--- src/rtl/bchecc_fix_if.sv ---
// Decoder-side error stream and page-SRAM port of the BCH correction stage.
interface bchecc_fix_if #(
    parameter int AW = 10
);
    logic          err_vld_i;
    logic [12:0]   err_addr_i;
    logic          err_last_i;
    logic [7:0]    mem_rdata_i;
    logic          mem_en_o;
    logic          mem_we_o;
    logic [AW-1:0] mem_addr_o;
    logic [7:0]    mem_wdata_o;

    // Correction stage side.
    modport slave (
        input  err_vld_i, err_addr_i, err_last_i, mem_rdata_i,
        output mem_en_o, mem_we_o, mem_addr_o, mem_wdata_o
    );

    // Decoder / SRAM side.
    modport master (
        output err_vld_i, err_addr_i, err_last_i, mem_rdata_i,
        input  mem_en_o, mem_we_o, mem_addr_o, mem_wdata_o
    );
endinterface

--- src/rtl/bchecc_fix.sv ---
// BCH correction stage: buffers error bit-addresses from the Chien search
// and repairs the sector in page SRAM by read / XOR single bit / write back.
module bchecc_fix #(
    parameter int DATA_BYTES = 512,
    parameter int FIFO_DEPTH = 16,
    parameter int AW         = 10
) (
    input  logic               clk,
    input  logic               rst,
    input  logic               start_i,
    input  logic               fail_i,
    bchecc_fix_if.slave        bus,
    output logic               fix_busy_o,
    output logic               fix_done_o,
    output logic               fix_fail_o,
    output logic               fix_ovf_o,
    output logic [4:0]         fix_cnt_o,
    output logic [3:0]         skip_cnt_o
);
    localparam int            PW       = $clog2(FIFO_DEPTH);
    localparam logic [PW:0]   CNT_FULL = (PW+1)'(FIFO_DEPTH);
    localparam logic [PW:0]   CNT_ONE  = (PW+1)'(1);
    localparam logic [10:0]   DB_LIMIT = 11'(DATA_BYTES);

    typedef enum logic [2:0] {S_IDLE, S_RD, S_MOD, S_WR, S_DONE} state_t;

    state_t        r_state, w_next;
    logic [12:0]   r_fifo [FIFO_DEPTH];
    logic [PW-1:0] r_wptr, r_rptr;
    logic [PW:0]   r_count;
    logic          r_busy, r_fail, r_ovf, r_last_seen;
    logic [4:0]    r_fix_cnt;
    logic [3:0]    r_skip_cnt;
    logic [AW-1:0] r_addr;
    logic [2:0]    r_bit;
    logic [7:0]    r_data, r_mask;

    logic [12:0]   w_head;
    logic [9:0]    w_head_byte;
    logic          w_in_range, w_fail, w_full, w_pop, w_push_req, w_push, w_drop;

    assign w_head      = r_fifo[r_rptr];
    assign w_head_byte = w_head[12:3];
    assign w_in_range  = {1'b0, w_head_byte} < DB_LIMIT;
    // start_i takes priority over fail_i: a restart never reports failure.
    assign w_fail      = fail_i & r_busy & ~start_i;
    assign w_full      = (r_count == CNT_FULL);
    assign w_pop       = (r_state == S_RD) & ~w_fail & ~start_i;
    assign w_push_req  = bus.err_vld_i & r_busy & ~r_fail & ~w_fail & ~start_i;
    assign w_push      = w_push_req & (~w_full | w_pop);
    assign w_drop      = w_push_req & w_full & ~w_pop;

    // State register.
    always_ff @(posedge clk) begin
        if (rst) r_state <= S_IDLE;
        else     r_state <= w_next;
    end

    // Next-state decode; abort paths override the normal walk.
    always_comb begin
        // NOTE: default assigned first so every path drives w_next and no latch is inferred.
        w_next = r_state;
        case (r_state)
            S_IDLE: begin
                if (r_count != '0)    w_next = S_RD;
                else if (r_last_seen) w_next = S_DONE;
            end
            S_RD: begin
                if (w_in_range)             w_next = S_MOD;
                else if (r_count > CNT_ONE) w_next = S_RD;
                else                        w_next = S_IDLE;
            end
            S_MOD:   w_next = S_WR;
            S_WR:    w_next = (r_count != '0) ? S_RD : S_IDLE;
            S_DONE:  w_next = S_IDLE;
            default: w_next = S_IDLE;
        endcase
        if (w_fail)  w_next = S_DONE;
        if (start_i) w_next = S_IDLE;
    end

    // SRAM port decoded from the current state.
    always_comb begin
        bus.mem_en_o    = 1'b0;
        bus.mem_we_o    = 1'b0;
        bus.mem_addr_o  = '0;
        bus.mem_wdata_o = '0;
        case (r_state)
            S_RD: begin
                if (w_in_range) begin
                    bus.mem_en_o   = 1'b1;
                    bus.mem_addr_o = AW'(w_head_byte);
                end
            end
            S_WR: begin
                bus.mem_en_o    = 1'b1;
                bus.mem_we_o    = 1'b1;
                bus.mem_addr_o  = r_addr;
                bus.mem_wdata_o = r_data ^ r_mask;
            end
            default: ;
        endcase
    end

    // FIFO pointers and occupancy; start and failure flush the queue.
    always_ff @(posedge clk) begin
        // NOTE: sequential state uses non-blocking assignments so every register samples pre-edge values.
        if (rst || start_i || w_fail) begin
            r_wptr  <= '0;
            r_rptr  <= '0;
            r_count <= '0;
        end else begin
            if (w_push) r_wptr <= r_wptr + 1'b1;
            if (w_pop)  r_rptr <= r_rptr + 1'b1;
            case ({w_push, w_pop})
                2'b10:   r_count <= r_count + CNT_ONE;
                2'b01:   r_count <= r_count - CNT_ONE;
                default: r_count <= r_count;
            endcase
        end
    end

    // FIFO storage.
    always_ff @(posedge clk) begin
        // NOTE: storage array is not reset; r_count alone decides which entries are valid.
        if (w_push) r_fifo[r_wptr] <= bus.err_addr_i;
    end

    // Sector status: busy, sticky flags, saturating counters, last_seen.
    always_ff @(posedge clk) begin
        if (rst) begin
            r_busy      <= 1'b0;
            r_fail      <= 1'b0;
            r_ovf       <= 1'b0;
            r_last_seen <= 1'b0;
            r_fix_cnt   <= '0;
            r_skip_cnt  <= '0;
        end else if (start_i) begin
            r_busy      <= 1'b1;
            r_fail      <= 1'b0;
            r_ovf       <= 1'b0;
            r_last_seen <= 1'b0;
            r_fix_cnt   <= '0;
            r_skip_cnt  <= '0;
        end else begin
            if (w_next == S_DONE) r_busy <= 1'b0;
            if (w_fail)           r_fail <= 1'b1;
            if (w_drop)           r_ovf  <= 1'b1;
            if (r_state == S_WR && r_fix_cnt != 5'd31)
                r_fix_cnt <= r_fix_cnt + 5'd1;
            if (r_state == S_RD && !w_in_range && !w_fail && r_skip_cnt != 4'd15)
                r_skip_cnt <= r_skip_cnt + 4'd1;
            if (r_state == S_DONE)
                r_last_seen <= 1'b0;
            else if (bus.err_last_i && r_busy)
                r_last_seen <= 1'b1;
        end
    end

    // Read-modify-write datapath: latch target in RD, data and mask in MOD.
    always_ff @(posedge clk) begin
        if (rst) begin
            r_addr <= '0;
            r_bit  <= '0;
            r_data <= '0;
            r_mask <= '0;
        end else begin
            if (r_state == S_RD) begin
                r_addr <= AW'(w_head_byte);
                r_bit  <= w_head[2:0];
            end
            if (r_state == S_MOD) begin
                r_data <= bus.mem_rdata_i;
                r_mask <= 8'h01 << r_bit;
            end
        end
    end

    assign fix_busy_o = r_busy;
    assign fix_done_o = (r_state == S_DONE);
    assign fix_fail_o = r_fail;
    assign fix_ovf_o  = r_ovf;
    assign fix_cnt_o  = r_fix_cnt;
    assign skip_cnt_o = r_skip_cnt;
endmodule

--- src/flat_wrapper.sv ---
// flat-port wrapper written by rule: the top's interface ports become plain ports
module bchecc_fix_flat 
#(
    parameter int DATA_BYTES = 512,
    parameter int FIFO_DEPTH = 16,
    parameter int AW         = 10
)
  (clk, rst, start_i, fail_i, fix_busy_o, fix_done_o, fix_fail_o, fix_ovf_o, fix_cnt_o, skip_cnt_o, bus_err_vld_i, bus_err_addr_i, bus_err_last_i, bus_mem_rdata_i, bus_mem_en_o, bus_mem_we_o, bus_mem_addr_o, bus_mem_wdata_o);
  bchecc_fix_if #(.AW(AW)) bus_i ();
  input  logic clk;
  input  logic rst;
  input  logic start_i;
  input  logic fail_i;
  output logic fix_busy_o;
  output logic fix_done_o;
  output logic fix_fail_o;
  output logic fix_ovf_o;
  output logic [4:0] fix_cnt_o;
  output logic [3:0] skip_cnt_o;
  input wire logic [$bits(bus_i.err_vld_i)-1:0] bus_err_vld_i;
  input wire logic [$bits(bus_i.err_addr_i)-1:0] bus_err_addr_i;
  input wire logic [$bits(bus_i.err_last_i)-1:0] bus_err_last_i;
  input wire logic [$bits(bus_i.mem_rdata_i)-1:0] bus_mem_rdata_i;
  output wire logic [$bits(bus_i.mem_en_o)-1:0] bus_mem_en_o;
  output wire logic [$bits(bus_i.mem_we_o)-1:0] bus_mem_we_o;
  output wire logic [$bits(bus_i.mem_addr_o)-1:0] bus_mem_addr_o;
  output wire logic [$bits(bus_i.mem_wdata_o)-1:0] bus_mem_wdata_o;
  assign bus_i.err_vld_i = bus_err_vld_i;
  assign bus_i.err_addr_i = bus_err_addr_i;
  assign bus_i.err_last_i = bus_err_last_i;
  assign bus_i.mem_rdata_i = bus_mem_rdata_i;
  assign bus_mem_en_o = bus_i.mem_en_o;
  assign bus_mem_we_o = bus_i.mem_we_o;
  assign bus_mem_addr_o = bus_i.mem_addr_o;
  assign bus_mem_wdata_o = bus_i.mem_wdata_o;
  bchecc_fix #(.DATA_BYTES(DATA_BYTES), .FIFO_DEPTH(FIFO_DEPTH), .AW(AW)) u_core (.clk(clk), .rst(rst), .start_i(start_i), .fail_i(fail_i), .bus(bus_i), .fix_busy_o(fix_busy_o), .fix_done_o(fix_done_o), .fix_fail_o(fix_fail_o), .fix_ovf_o(fix_ovf_o), .fix_cnt_o(fix_cnt_o), .skip_cnt_o(skip_cnt_o));
endmodule
--- config.mk ---
export PLATFORM = ihp-sg13g2
export DESIGN_NAME = bchecc_fix_flat
export DESIGN_NICKNAME = d
export VERILOG_FILES = /design/src/rtl/bchecc_fix_if.sv /design/src/rtl/bchecc_fix.sv /design/src/flat_wrapper.sv
export SDC_FILE = /design/constraint.sdc
export NUM_CORES = 1
export LEC_CHECK = 0
export BUFFER_PORTS_ARGS = -buffer_cell sg13g2_buf_2
export CAP_MARGIN = 20
export CORE_ASPECT_RATIO = 0.9
export CORE_MARGIN = 20
export CORE_UTILIZATION = 55
export CTS_CLUSTER_SIZE = 5
export DETAILED_ROUTE_END_ITERATION = 7
export HOLD_SLACK_MARGIN = 0.1
export PLACE_DENSITY = 0.78
export SLEW_MARGIN = 30
export SYNTH_ARGS = -nofsm -noshare
export SYNTH_HDL_FRONTEND = slang
export SYNTH_SLANG_ARGS = --single-unit
--- constraint.sdc ---
create_clock -name clk -period 2 [get_ports clk]
set_input_delay 0.5 -clock clk [delete_from_list [all_inputs] [get_ports clk]]
set_output_delay 0.5 -clock clk [all_outputs]
set_load 0.005 [all_outputs]
--- ihp-sg13g2_excerpts/config.mk ---
# Excerpt of ihp-sg13g2/config.mk
# A value set with ?= is a default, which the design's own settings replace.
export DONT_USE_CELLS += \
sg13g2_lgcp_1 \
sg13g2_sighold \
sg13g2_slgcp_1 \
sg13g2_dfrbp_2
export CORE_MARGIN ?= 17.5
export PLACE_DENSITY ?= 0.65
export MIN_ROUTING_LAYER    ?= Metal2
export MAX_ROUTING_LAYER    ?= Metal5
--- ihp-sg13g2_excerpts/tech.lef ---
# Excerpt of ihp-sg13g2/lef/sg13g2_tech.lef
LAYER Metal1
  TYPE ROUTING ;
  DIRECTION HORIZONTAL ;
  PITCH 0.42 ;
  WIDTH 0.16 ;
END Metal1
LAYER Metal2
  TYPE ROUTING ;
  DIRECTION VERTICAL ;
  PITCH 0.48 ;
  WIDTH 0.20 ;
END Metal2
LAYER Metal3
  TYPE ROUTING ;
  DIRECTION HORIZONTAL ;
  PITCH 0.42 ;
  WIDTH 0.20 ;
END Metal3
LAYER Metal4
  TYPE ROUTING ;
  DIRECTION VERTICAL ;
  PITCH 0.48 ;
  WIDTH 0.20 ;
END Metal4
LAYER Metal5
  TYPE ROUTING ;
  DIRECTION HORIZONTAL ;
  PITCH 0.42 ;
  WIDTH 0.20 ;
END Metal5
# Excerpt of ihp-sg13g2/lef/sg13g2_stdcell.lef
SITE CoreSite
  CLASS CORE ;
  SIZE 0.48 BY 3.78 ;
END CoreSite
--- ihp-sg13g2_excerpts/setRC.tcl ---
# Excerpt of ihp-sg13g2/setRC.tcl
# Resistance in kohm and capacitance in pF, per um of wire. Final timing uses extracted values instead.
set_layer_rc -layer Metal2 -resistance 2.53519E-03 -capacitance 1.69121E-04
set_layer_rc -layer Metal3 -resistance 1.54329E-03 -capacitance 1.82832E-04
set_layer_rc -layer Metal4 -resistance 6.31424E-04 -capacitance 1.66454E-04
set_layer_rc -layer Metal5 -resistance 6.84051E-04 -capacitance 8.57431E-05
set_wire_rc -signal -resistance 2.07259E-03 -capacitance 1.73072E-04
set_wire_rc -clock -resistance 2.48603E-03 -capacitance 1.44812E-04
--- ihp-sg13g2_excerpts/cells.lib ---
/* Parts of the Liberty data used for synthesis and timing (excerpt, values as in the source).
   Cells: for some kinds of gate, the type with the most total area after synthesis (run 1). Some
   cells of the worst setup path after synthesis (run 1) are included. Delay tables are given for
   some arcs of that path. Where several tables fit an arc's edges, the slowest sets its delay;
   tables that set no delay on this path are left out. The other tables are samples, cut to their
   first index points. Everything else is left out. */
/* ihp-sg13g2/lib/sg13g2_stdcell_typ_1p20V_25C.lib */
library (sg13g2_stdcell_typ_1p20V_25C) {
  delay_model : table_lookup;
  capacitive_load_unit (1,pf);
  leakage_power_unit : "1pW";
  time_unit : "1ns";
  voltage_unit : "1V";
  input_threshold_pct_fall : 50;
  input_threshold_pct_rise : 50;
  nom_temperature : 25;
  nom_voltage : 1.2;
  output_threshold_pct_fall : 50;
  output_threshold_pct_rise : 50;
  slew_lower_threshold_pct_fall : 20;
  slew_lower_threshold_pct_rise : 20;
  slew_upper_threshold_pct_fall : 80;
  slew_upper_threshold_pct_rise : 80;
  operating_conditions (sg13g2_stdcell_typ_1p20V_25C) {
    process : 1;
    temperature : 25;
    voltage : 1.2;
  }
  power_lut_template (POWER_7x7ds1) {
    variable_1 : input_transition_time;
    variable_2 : total_output_net_capacitance;
  }
  lu_table_template (TIMING_DELAY_7x7ds1) {
    variable_1 : input_net_transition;
    variable_2 : total_output_net_capacitance;
  }
  power_lut_template (passive_POWER_7x1ds1) {
    variable_1 : input_transition_time;
  }
  cell (sg13g2_a21oi_1) {
    area : 9.072;
    cell_leakage_power : 114.477;
    pin (Y) {
      direction : "output";
      function : "!((A1*A2)+B1)";
    }
    pin (A1) {
      direction : "input";
      capacitance : 0.00301392;
      rise_capacitance : 0.00298592;
      fall_capacitance : 0.00304192;
    }
    pin (A2) {
      direction : "input";
      capacitance : 0.00304949;
      rise_capacitance : 0.00309582;
      fall_capacitance : 0.00300316;
    }
    pin (B1) {
      direction : "input";
      capacitance : 0.00287829;
      rise_capacitance : 0.0029488;
      fall_capacitance : 0.00280779;
    }
  }
  cell (sg13g2_buf_1) {
    area : 7.2576;
    cell_leakage_power : 110.317;
    pin (X) {
      direction : "output";
      function : "A";
    }
    pin (A) {
      direction : "input";
      capacitance : 0.00226339;
      rise_capacitance : 0.00229273;
      fall_capacitance : 0.00223405;
    }
  }
  cell (sg13g2_buf_4) {
    area : 14.5152;
    pin (X) {
      direction : "output";
      function : "A";
      timing () {
        related_pin : "A";
        timing_sense : positive_unate;
        timing_type : combinational;
        cell_fall (TIMING_DELAY_7x7ds1) {
          index_1 ("0.0186, 0.0966, 0.174, 0.3294, 0.6408, 1.263, 2.5074");
          index_2 ("0.001, 0.0936, 0.156, 0.2592, 0.432, 0.72, 1.2");
          values ( \
            "0.0624446, 0.126646, 0.162059, 0.219971, 0.3164, 0.47678, 0.744084", \
            "0.0998451, 0.165055, 0.200625, 0.258456, 0.354944, 0.515315, 0.782426", \
            "0.124525, 0.191821, 0.227359, 0.285247, 0.381483, 0.541902, 0.809068", \
            "0.159644, 0.231784, 0.267445, 0.325087, 0.421314, 0.581694, 0.848629", \
            "0.206049, 0.287523, 0.324136, 0.381138, 0.476863, 0.636349, 0.903047", \
            "0.260422, 0.356317, 0.393672, 0.451581, 0.546171, 0.704788, 0.970741", \
            "0.316414, 0.433542, 0.476436, 0.536923, 0.632485, 0.792146, 1.05667" \
          );
        }
      }
    }
    pin (A) {
      direction : "input";
      capacitance : 0.00370215;
      rise_capacitance : 0.0038592;
      fall_capacitance : 0.00354511;
    }
  }
  cell (sg13g2_dfrbpq_1) {
    area : 48.9888;
    cell_leakage_power : 510.516;
    pin (Q) {
      direction : "output";
      function : "IQ";
    }
    pin (CLK) {
      direction : "input";
      capacitance : 0.00276968;
      rise_capacitance : 0.00296935;
      fall_capacitance : 0.00253673;
      internal_power () {
        rise_power (passive_POWER_7x1ds1) {
          index_1 ("0.0186, 0.0966, 0.174");
          values ( \
            "0.0110468, 0.0106605, 0.0106869" \
          );
        }
      }
    }
    pin (D) {
      direction : "input";
      capacitance : 0.00141962;
      rise_capacitance : 0.00140953;
      fall_capacitance : 0.00142972;
    }
    pin (RESET_B) {
      direction : "input";
      capacitance : 0.00508666;
      rise_capacitance : 0.00509659;
      fall_capacitance : 0.00507838;
    }
    ff (IQ,IQN) {
      clear : "RESET_B'";
      clocked_on : "CLK";
      next_state : "D";
    }
  }
  cell (sg13g2_mux2_1) {
    area : 18.144;
    cell_leakage_power : 246.339;
    pin (X) {
      direction : "output";
      function : "(!S*A0)+(S*A1)";
      internal_power () {
        related_pin : "S";
        rise_power (POWER_7x7ds1) {
          index_1 ("0.0186, 0.0966, 0.174");
          index_2 ("0.001, 0.0234");
          values ( \
            "0.00907677, 0.00945737", \
            "0.00898543, 0.00934673", \
            "0.00895423, 0.00924473" \
          );
        }
      }
    }
    pin (A0) {
      direction : "input";
      capacitance : 0.00278055;
      rise_capacitance : 0.00282301;
      fall_capacitance : 0.00273808;
    }
    pin (A1) {
      direction : "input";
      capacitance : 0.00288461;
      rise_capacitance : 0.0029269;
      fall_capacitance : 0.00284232;
    }
    pin (S) {
      direction : "input";
      capacitance : 0.00505031;
      rise_capacitance : 0.00509659;
      fall_capacitance : 0.00500403;
    }
  }
  cell (sg13g2_mux2_2) {
    area : 19.9584;
    pin (X) {
      direction : "output";
      function : "(!S*A0)+(S*A1)";
      timing () {
        related_pin : "S";
        timing_sense : negative_unate;
        timing_type : combinational;
        when : "(A0 * !A1)";
        cell_fall (TIMING_DELAY_7x7ds1) {
          index_1 ("0.0186, 0.0966, 0.174, 0.3294, 0.6408, 1.263, 2.5074");
          index_2 ("0.001, 0.0468, 0.078, 0.1296, 0.216, 0.36, 0.6");
          values ( \
            "0.15996, 0.238554, 0.27659, 0.335951, 0.43254, 0.592519, 0.858846", \
            "0.193317, 0.272163, 0.310003, 0.369416, 0.466192, 0.626262, 0.892759", \
            "0.214624, 0.293276, 0.331283, 0.390525, 0.48729, 0.647503, 0.913652", \
            "0.245266, 0.323874, 0.36169, 0.42102, 0.517797, 0.677954, 0.944068", \
            "0.28999, 0.36845, 0.406695, 0.465923, 0.56268, 0.722743, 0.98889", \
            "0.352524, 0.431608, 0.469421, 0.528779, 0.62552, 0.785975, 1.05203", \
            "0.437078, 0.517357, 0.555379, 0.61486, 0.71183, 0.872073, 1.13843" \
          );
        }
      }
    }
    pin (A0) {
      direction : "input";
      capacitance : 0.00277208;
      rise_capacitance : 0.00281155;
      fall_capacitance : 0.0027326;
    }
    pin (A1) {
      direction : "input";
      capacitance : 0.00287527;
      rise_capacitance : 0.00291488;
      fall_capacitance : 0.00283566;
    }
    pin (S) {
      direction : "input";
      capacitance : 0.00504218;
      rise_capacitance : 0.0050886;
      fall_capacitance : 0.00499575;
    }
  }
  cell (sg13g2_nand2_1) {
    area : 7.2576;
    cell_leakage_power : 81.2456;
    pin (Y) {
      direction : "output";
      function : "!(A*B)";
    }
    pin (A) {
      direction : "input";
      capacitance : 0.00288593;
      rise_capacitance : 0.00292764;
      fall_capacitance : 0.00284422;
    }
    pin (B) {
      direction : "input";
      capacitance : 0.00297812;
      rise_capacitance : 0.00309603;
      fall_capacitance : 0.0028602;
    }
  }
}
The excerpt's cells in the synthesized netlist (run 1)
- cells by type (library cell ; number ; area of all instances (um^2)):
    dfrbpq_1 ; 270 ; 13227.0
    mux2_1 ; 212 ; 3846.5
    buf_1 ; 57 ; 413.7
    a21oi_1 ; 45 ; 408.2
    nand2_1 ; 42 ; 304.8
    buf_4 ; 17 ; 246.8
    mux2_2 ; 9 ; 179.6
    types not in the excerpt (34) ; 329 ; 4986.9
    total ; 981 ; 23613.5

Cell delays on the worst setup path before layout (run 1)
No wires, ideal clock.
- path kind: input -> register
- input arrival: 0.5000 ns
- arc by arc (library cell ; pins ; edges ; input slew (ns) ; fanout ; load capacitance (pF) ; arc delay (ns) ; arrival at the output (ns)):
    buf_8 ; A->X ; fall->fall ; 0.0000 ; 7 ; 0.0203 ; 0.0609 ; 0.5609
    a21oi_1 ; A2->Y ; fall->rise ; 0.0226 ; 2 ; 0.0057 ; 0.0839 ; 0.6448
    nand3_1 ; C->Y ; rise->fall ; 0.0742 ; 1 ; 0.0036 ; 0.0913 ; 0.7362
    buf_4 ; A->X ; fall->fall ; 0.0608 ; 8 ; 0.0259 ; 0.1001 ; 0.8363
    a21o_1 ; A1->X ; fall->fall ; 0.0358 ; 1 ; 0.0084 ; 0.1197 ; 0.9560
    buf_8 ; A->X ; fall->fall ; 0.0432 ; 6 ; 0.0454 ; 0.0905 ; 1.0465
    nor4_2 ; C->Y ; fall->rise ; 0.0331 ; 4 ; 0.0240 ; 0.2341 ; 1.2806
    buf_8 ; A->X ; rise->rise ; 0.2619 ; 10 ; 0.0509 ; 0.1594 ; 1.4400
    mux2_2 ; S->X ; rise->fall ; 0.0484 ; 1 ; 0.0014 ; 0.1734 ; 1.6135
- arrival: 1.6135 ns
- required time: 1.8767 ns
- slack: 0.2632 ns

==> flow_summary.yaml, run 1 <==
floorplanning:
  fp.dieW_um: 258
  nWellTaps: 0
  initial_utilization: 0.562
  die_h_um: 237
  row_count: 51
  io_pins: 60
  die-area_um2: 61100
  core_um2: 42000
worst_hold_path:
  min_from: "u_core.r_last_seen$_SDFFE_PP0P_"
  hold_class: "reg -> reg"
  hold_depth: 2
  min_to: "u_core.r_last_seen$_SDFFE_PP0P_"
grt:
  grt.total_usage: 0.0883
  grt_max_degree: 9
  grt_pass1_wl_um: 63000
  antenna_found_initial: 0
  grt_pass1_vias: 8977
  globalRouteOverflowTotal: 0
cells_and_area:
  diodes: 0
  syn_to_final_growth_pct: 22.8
  fin_nets: 1431
  fin_cells: 1404
  final_core_util: 0.690
  multi_input_area_um2: 9070
  layout_common_cells: "tiehi (270), dfrbpq_1 (266), mux2_1 (212)"
  seq_area_um2: 13200
  final_common_cell: "tiehi"
  final_cell_area_um2: 29000
  fillers: 1770
  drive_gt1_frac: 0.156
cts:
  clock_sinks: 270
  clk_pin_slew_ps: 20
  ctsLongestPathBuffers: 3
  htreeDepth: 3
  clk_latency_ps: 330
  cts_tree: "built"
  cts_buffers: 63
  cts-root-buf: "buf_8"
routing:
  drt_pass1_iterations: 4
  avgViaCountPerCell: 5.88
  vias: 8254
  antenna_left: 0
  wirelength_um: 40300
  wl_per_cell_um: 28.7
  drc: 0
  drtIter0Drc: 296
yosys:
  syn_avg_cell_area_um2: 24.1
  synth_seq_cells: 270
  ys_seq_area_frac: 0.560
  syn-cell-area_um2: 23600
  yosysWarnings: 1
  synthDistinctLibCells: 41
  synth_cells: 981
worst_setup_path:
  crit_path_end_kind: "output pin"
  cp_max_fo: 7
  r2r_end: "u_core.r_fifo[2][6]$_DFFE_PP_"
  crit_required_ps: 1500
  crit_arrival_ps: 1600
  r2r_start: "u_core.fix_busy_o$_SDFFE_PP0P_"
  rr_worst_depth: 7
  critPathLaunchType: "register"
  r2r_slack_ps: 280
  crit_type: "reg -> out"
timing:
  min_period_ps: 2100
  hold_viol_final: 0
  clock_skew_ps: 8.13
  rsz0062_at_grt: "yes"
  tns_ps: -629
  slew_violations: 0
  drv_fanout: 0
  worst_slew_pin_slew_ps: 361
  final.setup.worst_slack_ps: -97.4
  fmax_mhz: 477
  setup_viol_count_final: 10
  max-slew-margin-rel: 0.856
  min_period_over_period: 1.05
status:
  status: "finished, violations left"
  violations: "setup timing"
placement:
  dp_hpwl_um: 30000
  place.gp.congestion: 0.476
  dp_cells: 1332
  dpl_cell_area_um2: 26100
  place_ws_ps: 25.0
  portBuffers: 59
pwr:
  power_density_nw_per_um2: 483
  vdd_drop_max_uv: 5310
  leakage_uw: 1.03
flow_run:
  cap_violations: 0
## flip-flops by register name, indices dropped and copies added (netlist names), named ones only
name and count:
u_core.r_fifo 208, u_core.r_addr 10, u_core.r_data 8, u_core.r_mask 8
u_core.fix_cnt_o 5, u_core.r_count 5, u_core.r_rptr 4, u_core.r_wptr 4
u_core.skip_cnt_o 4, u_core.r_bit 3, u_core.r_state 3, u_core.fix_busy_o 1
u_core.fix_fail_o 1, u_core.fix_ovf_o 1, u_core.r_last_seen 1
## metal layers
metal | part of all wire | up-vias | GRT usage | wire length (um)
Metal1 | - | 4378 | - | -
Metal2 | 0.53 | 3802 | 0.214 | 21300
Metal3 | 0.47 | 74 | 0.146 | 18800
Metal4 | 0.0076 | 0 | 0 | 305
Metal5 | 0 | - | 0 | 0
## cell usage after synthesis
cell type,count,area (um^2)
a21o_1,5,63.5
a21oi_1,45,408
a21oi_2,1,14.5
a221oi_1,2,29.0
a22oi_1,23,250
and2_1,19,172
and3_1,8,102
and4_1,4,58.1
buf_1,57,414
buf_16,1,45.4
buf_2,9,81.6
buf_4,17,247
buf_8,16,377
dfrbpq_1,270,13200
dlygate4sd2_1,6,87.1
inv_1,12,65.3
inv_2,1,7.26
mux2_1,212,3850
mux2_2,9,180
mux4_1,48,1830
nand2_1,42,305
nand2_2,2,21.8
nand2b_1,8,72.6
nand2b_2,1,14.5
nand3_1,15,136
nand3b_1,13,165
nand4_1,14,152
nor2_1,37,269
nor2b_1,5,45.4
nor2b_2,2,25.4
nor3_1,13,118
nor3_2,9,147
nor4_1,5,54.4
nor4_2,4,87.1
o21ai_1,27,245
or2_1,3,27.2
or3_1,1,12.7
or4_2,1,16.3
tiehi,1,7.26
xnor2_1,10,145
xor2_1,3,43.5
## area by class of cell
cell class | count | share of cell area
Tie cell | 270 | 0.0676
Clock buffer | 65 | 0.0949
Timing Repair Buffer | 195 | 0.0658
Inverter | 13 | 0.00250
Sequential cell | 270 | 0.456
Multi-Input combinational cell | 591 | 0.313
## cell families after synthesis
kind of cell	after synthesis	synth area share
xor gates and xnor gates	13	0.00799
other	1	0.000307
muxes	269	0.248
and+or+nand+nor	206	0.0848
DFF	270	0.560
buffers and inverters	119	0.0561
AOI/OAI and AO/OA	103	0.0428
## where the power goes
group / switching (uW) / internal, uW
clock network: 1830 / 4360
registers: 26.7 / 7420
logic: 212 / 162
## what timing repair did
item / 4_1_cts / 5_1_grt
pin swaps: 14 / 4
hold buffers: 0 / 0
endpoints found under the setup margin: 10 / 10
endpoints found under the hold margin: 0 / 0
setup buffers: 7 / 2
resized for setup: 25 / 1
## metrics by stage
step                      hold slack, ps  power (uW)
after floorplan                      265        7760
after global placement               284        7850
after detailed placement             288        7850
after CTS                            294       14000
after global routing                 306       14300
final                                290       14000
## worst max path at each step
stage	to	startpoint
floorplan	u_core.r_fifo[3][10]$_DFFE_PP_	fail_i
global placement	u_core.r_fifo[2][2]$_DFFE_PP_	fail_i
detailed placement	u_core.r_fifo[2][9]$_DFFE_PP_	fail_i
CTS	bus_mem_addr_o[5]	register
global route	bus_mem_addr_o[5]	register
finish	bus_mem_addr_o[5]	register
## worst max-delay path, cell delays in order, from the launching register on
cell	delay [ps]
dfrbpq_2	200
buf_8	90
mux2_1	160
mux4_1	210
mux2_1	130
or2_2	160
buf_8	100
o21ai_1	120
buf_2	110
(Power assumes the default switching activity.)
==> inputs of run 2 (changes only) <==
--- a/config.mk
+++ b/config.mk
@@ -7,9 +7,9 @@
 export LEC_CHECK = 0
 export BUFFER_PORTS_ARGS = -buffer_cell sg13g2_buf_2
 export CAP_MARGIN = 20
-export CORE_ASPECT_RATIO = 0.9
 export CORE_MARGIN = 20
 export CORE_UTILIZATION = 55
+export CTS_CLUSTER_DIAMETER = 100
 export CTS_CLUSTER_SIZE = 5
 export DETAILED_ROUTE_END_ITERATION = 7
 export HOLD_SLACK_MARGIN = 0.1
@@ -18,3 +18,4 @@
 export SYNTH_ARGS = -nofsm -noshare
 export SYNTH_HDL_FRONTEND = slang
 export SYNTH_SLANG_ARGS = --single-unit
+export TNS_END_PERCENT = 100
==> run 2 against run 1 <==
Compared with the run above:
- the flow still finishes with violations (setup timing)
- critical path type unchanged
- hold slack better by 2.0 ps
- clock skew is 0.53 ps higher
- critical endpoint is now bus_mem_addr_o[0]
- non-clock buffer count up 27
- global-route usage grew 0.25 points
==> flow_summary.yaml, run 2 (synthesized netlist as in run 1, its figures left out) <==
worst_setup_path:
  critPathLaunchType: "register"
  rr_worst_depth: 19
  crit_path_end_kind: "output pin"
  crit_required_ps: 1500
  crit_type: "reg -> out"
  r2r_end: "u_core.r_addr[8]$_SDFFE_PP0P_"
  cp_max_fo: 8
  crit_arrival_ps: 1620
  r2r_slack_ps: 10
status:
  status: "finished, violations left"
  violations: "setup timing"
cells_and_area:
  regMostFlops: "u_core.r_fifo"
  final_common_cell: "tiehi"
  drive_gt1_frac: 0.152
  layout_common_cells: "tiehi (270), dfrbpq_1 (266), mux2_1 (211)"
  largestRegisters: "u_core.r_fifo (208), u_core.r_addr (10)"
  syn_to_final_growth_pct: 24.2
  diodes: 0
  final_core_util: 0.694
  largest_reg_flops: 208
  fin_nets: 1458
  fillers: 1730
worst_hold_path:
  min_from: "u_core.r_last_seen$_SDFFE_PP0P_"
  hold_class: "reg -> reg"
  min_to: "u_core.r_last_seen$_SDFFE_PP0P_"
  hold_depth: 2
pwr:
  p_comb_frac: 0.028
  power_density_nw_per_um2: 478
  pwr-share-clk: 0.441
  seqPwrFrac: 0.531
  power_switching_uw: 2080
  switching_share: 0.149
  leakage_uw: 1.04
  intPower_uw: 11900
  vdd_drop_max_uv: 6240
floorplanning:
  row_count: 54
  nWellTaps: 0
  io_pins: 60
  initial_utilization: 0.559
  die_h_um: 247
  core_um2: 42200
  die-area_um2: 61100
  fp.dieW_um: 247
grt:
  grt_max_degree: 9
  globalRouteOverflowTotal: 0
  grt.total_usage: 0.0908
  antenna_found_initial: 0
  grt_pass1_vias: 9194
  grt_pass1_wl_um: 65400
placement:
  place.gp.congestion: 0.504
  portBuffers: 59
  dp_hpwl_um: 30500
routing:
  vias: 8657
  drc: 0
  drtIter0Drc: 513
  wirelength_um: 42500
  drt_pass1_iterations: 5
  wl_per_cell_um: 29.7
  avgViaCountPerCell: 6.05
  antenna_left: 0
timing:
  fmax_mhz: 472
  clock_skew_ps: 8.66
  fin_hold_ws_ps: 292
  drv_fanout: 0
  hold_viol_final: 0
  worst_slew_pin_slew_ps: 385
  slew_violations: 0
  max-slew-margin-rel: 0.846
  rsz0062_at_grt: "yes"
  min_period_over_period: 1.06
  min_period_ps: 2120
  setup_viol_count_final: 10
  final.setup.worst_slack_ps: -119
cts:
  cts_buffers: 63
  cts_tree: "built"
  clk_latency_ps: 330
  clk_pin_slew_ps: 20
  ctsLongestPathBuffers: 3
  clock_sinks: 270
  cts-root-buf: "buf_8"
  ctsHoldBuffers: 0
  htreeDepth: 3
flow_run:
  cap_violations: 0
==> run 2: cell count changes in the layout (fill, tap and decap cells not counted), moves of 3 or more <==
cell    delta
and2_1     -3
buf_4      -4
and2_2     +3
buf_16     +3
buf_1     +32
buf_8      +3
buf_2      -7
==> run 2: area by class of cell <==
cell class | count | area [um^2] | area share
Sequential cell | 270 | 13200 | 0.451
Clock buffer | 65 | 2750 | 0.0939
Multi-Input combinational cell | 591 | 9070 | 0.309
Timing Repair Buffer | 222 | 2230 | 0.0759
Tie cell | 270 | 1960 | 0.0668
Inverter | 13 | 72.6 | 0.00248
==> run 2: how the worst max path moves through the flow <==
| stage | endpoint | depth (start not counted) | slack [ps] | startpoint |
|---|---|---|---|---|
| CTS | bus_mem_addr_o[4] | 8 | -140 | register |
| global placement | bus_mem_addr_o[4] | 8 | 10 | register |
| floorplan | u_core.r_fifo[3][10]$_DFFE_PP_ | 9 | 260 | fail_i |
| global route | bus_mem_addr_o[4] | 8 | -230 | register |
| detailed placement | u_core.r_fifo[12][6]$_DFFE_PP_ | 8 | -20 | fail_i |
| finish | bus_mem_addr_o[0] | 8 | -120 | register |
==> run 2: critical path, stage by stage (launching register included) <==
cell and delay, ps:
dfrbpq_2 190, buf_8 90, mux2_1 160, mux4_1 220, mux2_2 160, or2_1 150, buf_2 100, o21ai_1 110
buf_2 110
==> run 2: power by group through the flow <==
stage / Combinational, uW / Clock [uW] / Sequential, uW
floorplan: 274 / 0 / 7490
global placement: 349 / 0 / 7500
detailed placement: 356 / 0 / 7500
CTS: 371 / 6210 / 7440
global route: 435 / 6410 / 7450
finish: 391 / 6190 / 7440
==> run 2: what timing repair did <==
action                     4_1_cts  5_1_grt
setup endpoints to repair       10       11
gates cloned                     0        0
setup buffers                   26       16
pin swaps                       14       11
resized for setup               23       19
==> run 2: through the flow <==
| step | power (uW) | setup TNS [ps] | std cells | area (um^2) | setup WS, ps |
|---|---|---|---|---|---|
| final | 14000 | -896 | 1431 | 29300 | -119 |
| after global routing | 14300 | -1990 | 1431 | 29300 | -227 |
| after CTS | 14000 | -1010 | 1417 | 29100 | -140 |
| after detailed placement | 7850 | -94.2 | 1327 | 26000 | -16.0 |
| after global placement | 7840 | 0 | 1327 | 26000 | 14.5 |
| after floorplan | 7760 | 0 | 1250 | 25600 | 263 |
==> run 2: metal layers <==
layer | GRT usage | routed length (um)
Metal2 | 0.224 | 22000
Metal3 | 0.147 | 19300
Metal4 | 0.000214 | 1130
Metal5 | 0 | 33
==> inputs of run 3 (changes only) <==
--- a/config.mk
+++ b/config.mk
@@ -7,6 +7,7 @@
 export LEC_CHECK = 0
 export BUFFER_PORTS_ARGS = -buffer_cell sg13g2_buf_2
 export CAP_MARGIN = 20
+export CORE_ASPECT_RATIO = 0.6
 export CORE_MARGIN = 20
 export CORE_UTILIZATION = 55
 export CTS_CLUSTER_DIAMETER = 100
==> run 3 against run 2 <==
Compared with the run above:
- the run still ends with setup timing unresolved
- register-to-register slack improved by 260 ps
- utilization up 0.72 points
- global-route usage increased by 0.48 points
- via count down 4.5%
- largest cell class unchanged
==> flow_summary.yaml, run 3 (synthesized netlist as in run 1, its figures left out) <==
status:
  status: "finished, violations left"
  violations: "setup timing"
grt:
  grt_pass1_vias: 9105
  antenna_found_initial: 0
  grt_pass1_wl_um: 67800
  grt.total_usage: 0.0957
  grt_max_degree: 9
  globalRouteOverflowTotal: 0
cells_and_area:
  final_cell_area_um2: 29000
  largestRegisters: "u_core.r_fifo (208), u_core.r_addr (10)"
  diodes: 0
  layout_common_cells: "tiehi (270), dfrbpq_1 (266), mux2_1 (212)"
  regMostFlops: "u_core.r_fifo"
  largest_reg_flops: 208
  final_common_cell: "tiehi"
  fin_cells: 1401
  syn_to_final_growth_pct: 22.9
  fin_nets: 1428
  drive_gt1_frac: 0.152
worst_hold_path:
  hold_depth: 2
  min_from: "u_core.r_last_seen$_SDFFE_PP0P_"
  min_to: "u_core.r_last_seen$_SDFFE_PP0P_"
  hold_class: "reg -> reg"
timing:
  min_period_ps: 2110
  rsz0062_at_grt: "yes"
  final.setup.worst_slack_ps: -109
  clock_skew_ps: 11.0
  hold_viol_final: 0
  max-slew-margin-rel: 0.859
  fmax_mhz: 474
  min_period_over_period: 1.05
  fin_hold_ws_ps: 290
  setup_viol_count_final: 10
  slew_violations: 0
  drv_fanout: 0
  worst_slew_pin_slew_ps: 353
worst_setup_path:
  crit_arrival_ps: 1610
  crit_type: "reg -> out"
  cpPeakStageDelay_ps: 200
  r2r_slack_ps: 270
  critPathSlowestCell: "dfrbpq_2"
  crit_path_end_kind: "output pin"
  crit_chain: "buf_8 > mux2_1 > mux4_1 > mux2_1 > or2_1 > buf_2 > o21ai_1 > buf_2"
  rr_worst_depth: 7
  crit_required_ps: 1500
  critPathLaunchType: "register"
  cp_max_fo: 7
  r2r_start: "u_core.fix_busy_o$_SDFFE_PP0P_"
  r2r_end: "u_core.r_fifo[4][3]$_DFFE_PP_"
floorplanning:
  io_pins: 60
  die_h_um: 201
  nWellTaps: 0
  core_um2: 41400
  row_count: 41
  die-area_um2: 61700
  initial_utilization: 0.571
  fp.dieW_um: 308
placement:
  portBuffers: 59
  place.gp.congestion: 0.480
  dpl_cell_area_um2: 26000
  place_ws_ps: 8.20
  dp_hpwl_um: 33100
  dp_cells: 1326
routing:
  wl_per_cell_um: 31.9
  avgViaCountPerCell: 5.90
  wirelength_um: 44700
  vias: 8269
  drt_pass1_iterations: 4
  drc: 0
  antenna_left: 0
  drtIter0Drc: 329
cts:
  clk_pin_slew_ps: 20
  htreeDepth: 3
  clk_latency_ps: 340
  clock_sinks: 270
  cts_tree: "built"
  cts_buffers: 63
  ctsLongestPathBuffers: 3
  cts-root-buf: "buf_8"
pwr:
  p_comb_frac: 0.027
  leakage_uw: 0.999
  power_switching_uw: 2130
  switching_share: 0.151
  vdd_drop_max_uv: 12200
  seqPwrFrac: 0.529
  intPower_uw: 11900
  power_density_nw_per_um2: 485
  pwr-share-clk: 0.443
  p_total_uw: 14100
flow_run:
  cap_violations: 0
==> run 3: repair_timing <==
action                     CTS  global route
hold buffers                 0             0
pin swaps                    9             7
setup buffers                8             2
setup endpoints to repair   10            11
resized for setup           28             8
==> run 3: critical path: cells and delay by family (launching register included) <==
family,cells,cell delay (ps)
AOI/OAI and AO/OA,1,140
buffers and inverters,3,310
DFF,1,200
muxes,3,490
and+or+nand+nor,1,140
==> run 3: through the flow <==
step                 util  setup TNS, ps
detailed placement  0.629              0
global placement    0.629              0
floorplan               -              0
CTS                 0.700           -983
finish              0.701           -703
global route        0.701          -1850
==> run 3: worst max path at each step <==
stage	start	end	slack, ps
after floorplan	fail_i	u_core.r_fifo[3][10]$_DFFE_PP_	260
after global placement	fail_i	u_core.r_fifo[3][2]$_DFFE_PP_	90
after detailed placement	fail_i	u_core.r_fifo[3][8]$_DFFE_PP_	8
after CTS	register	bus_mem_addr_o[6]	-130
after global routing	register	bus_mem_addr_o[6]	-230
final	register	bus_mem_addr_o[6]	-110
==> run 3: area by class of cell <==
cell class                 count  area, um^2
sequential                   270       13200
fill                        1692       12300
multi-input combinational    591        9070
clock buffer                  65        2750
tie                          270        1960
timing repair buffer         192        1930
inverter                      13        74.4
==> run 3: power by group through the flow <==
stage                     logic, uW  clock network (uW)  registers, uW
after floorplan                 274                   0           7490
after global placement          358                   0           7500
after detailed placement        360                   0           7500
after CTS                       373                6260           7440
after global routing            423                6480           7450
final                           385                6230           7440
==> run 3: layer usage <==
layer / up-vias / wire, um / GRT usage
Metal5: - / 0 / 0
Metal4: 0 / 302 / 0
Metal3: 85 / 23100 / 0.180
Metal2: 3817 / 21300 / 0.205
Metal1: 4367 / - / -
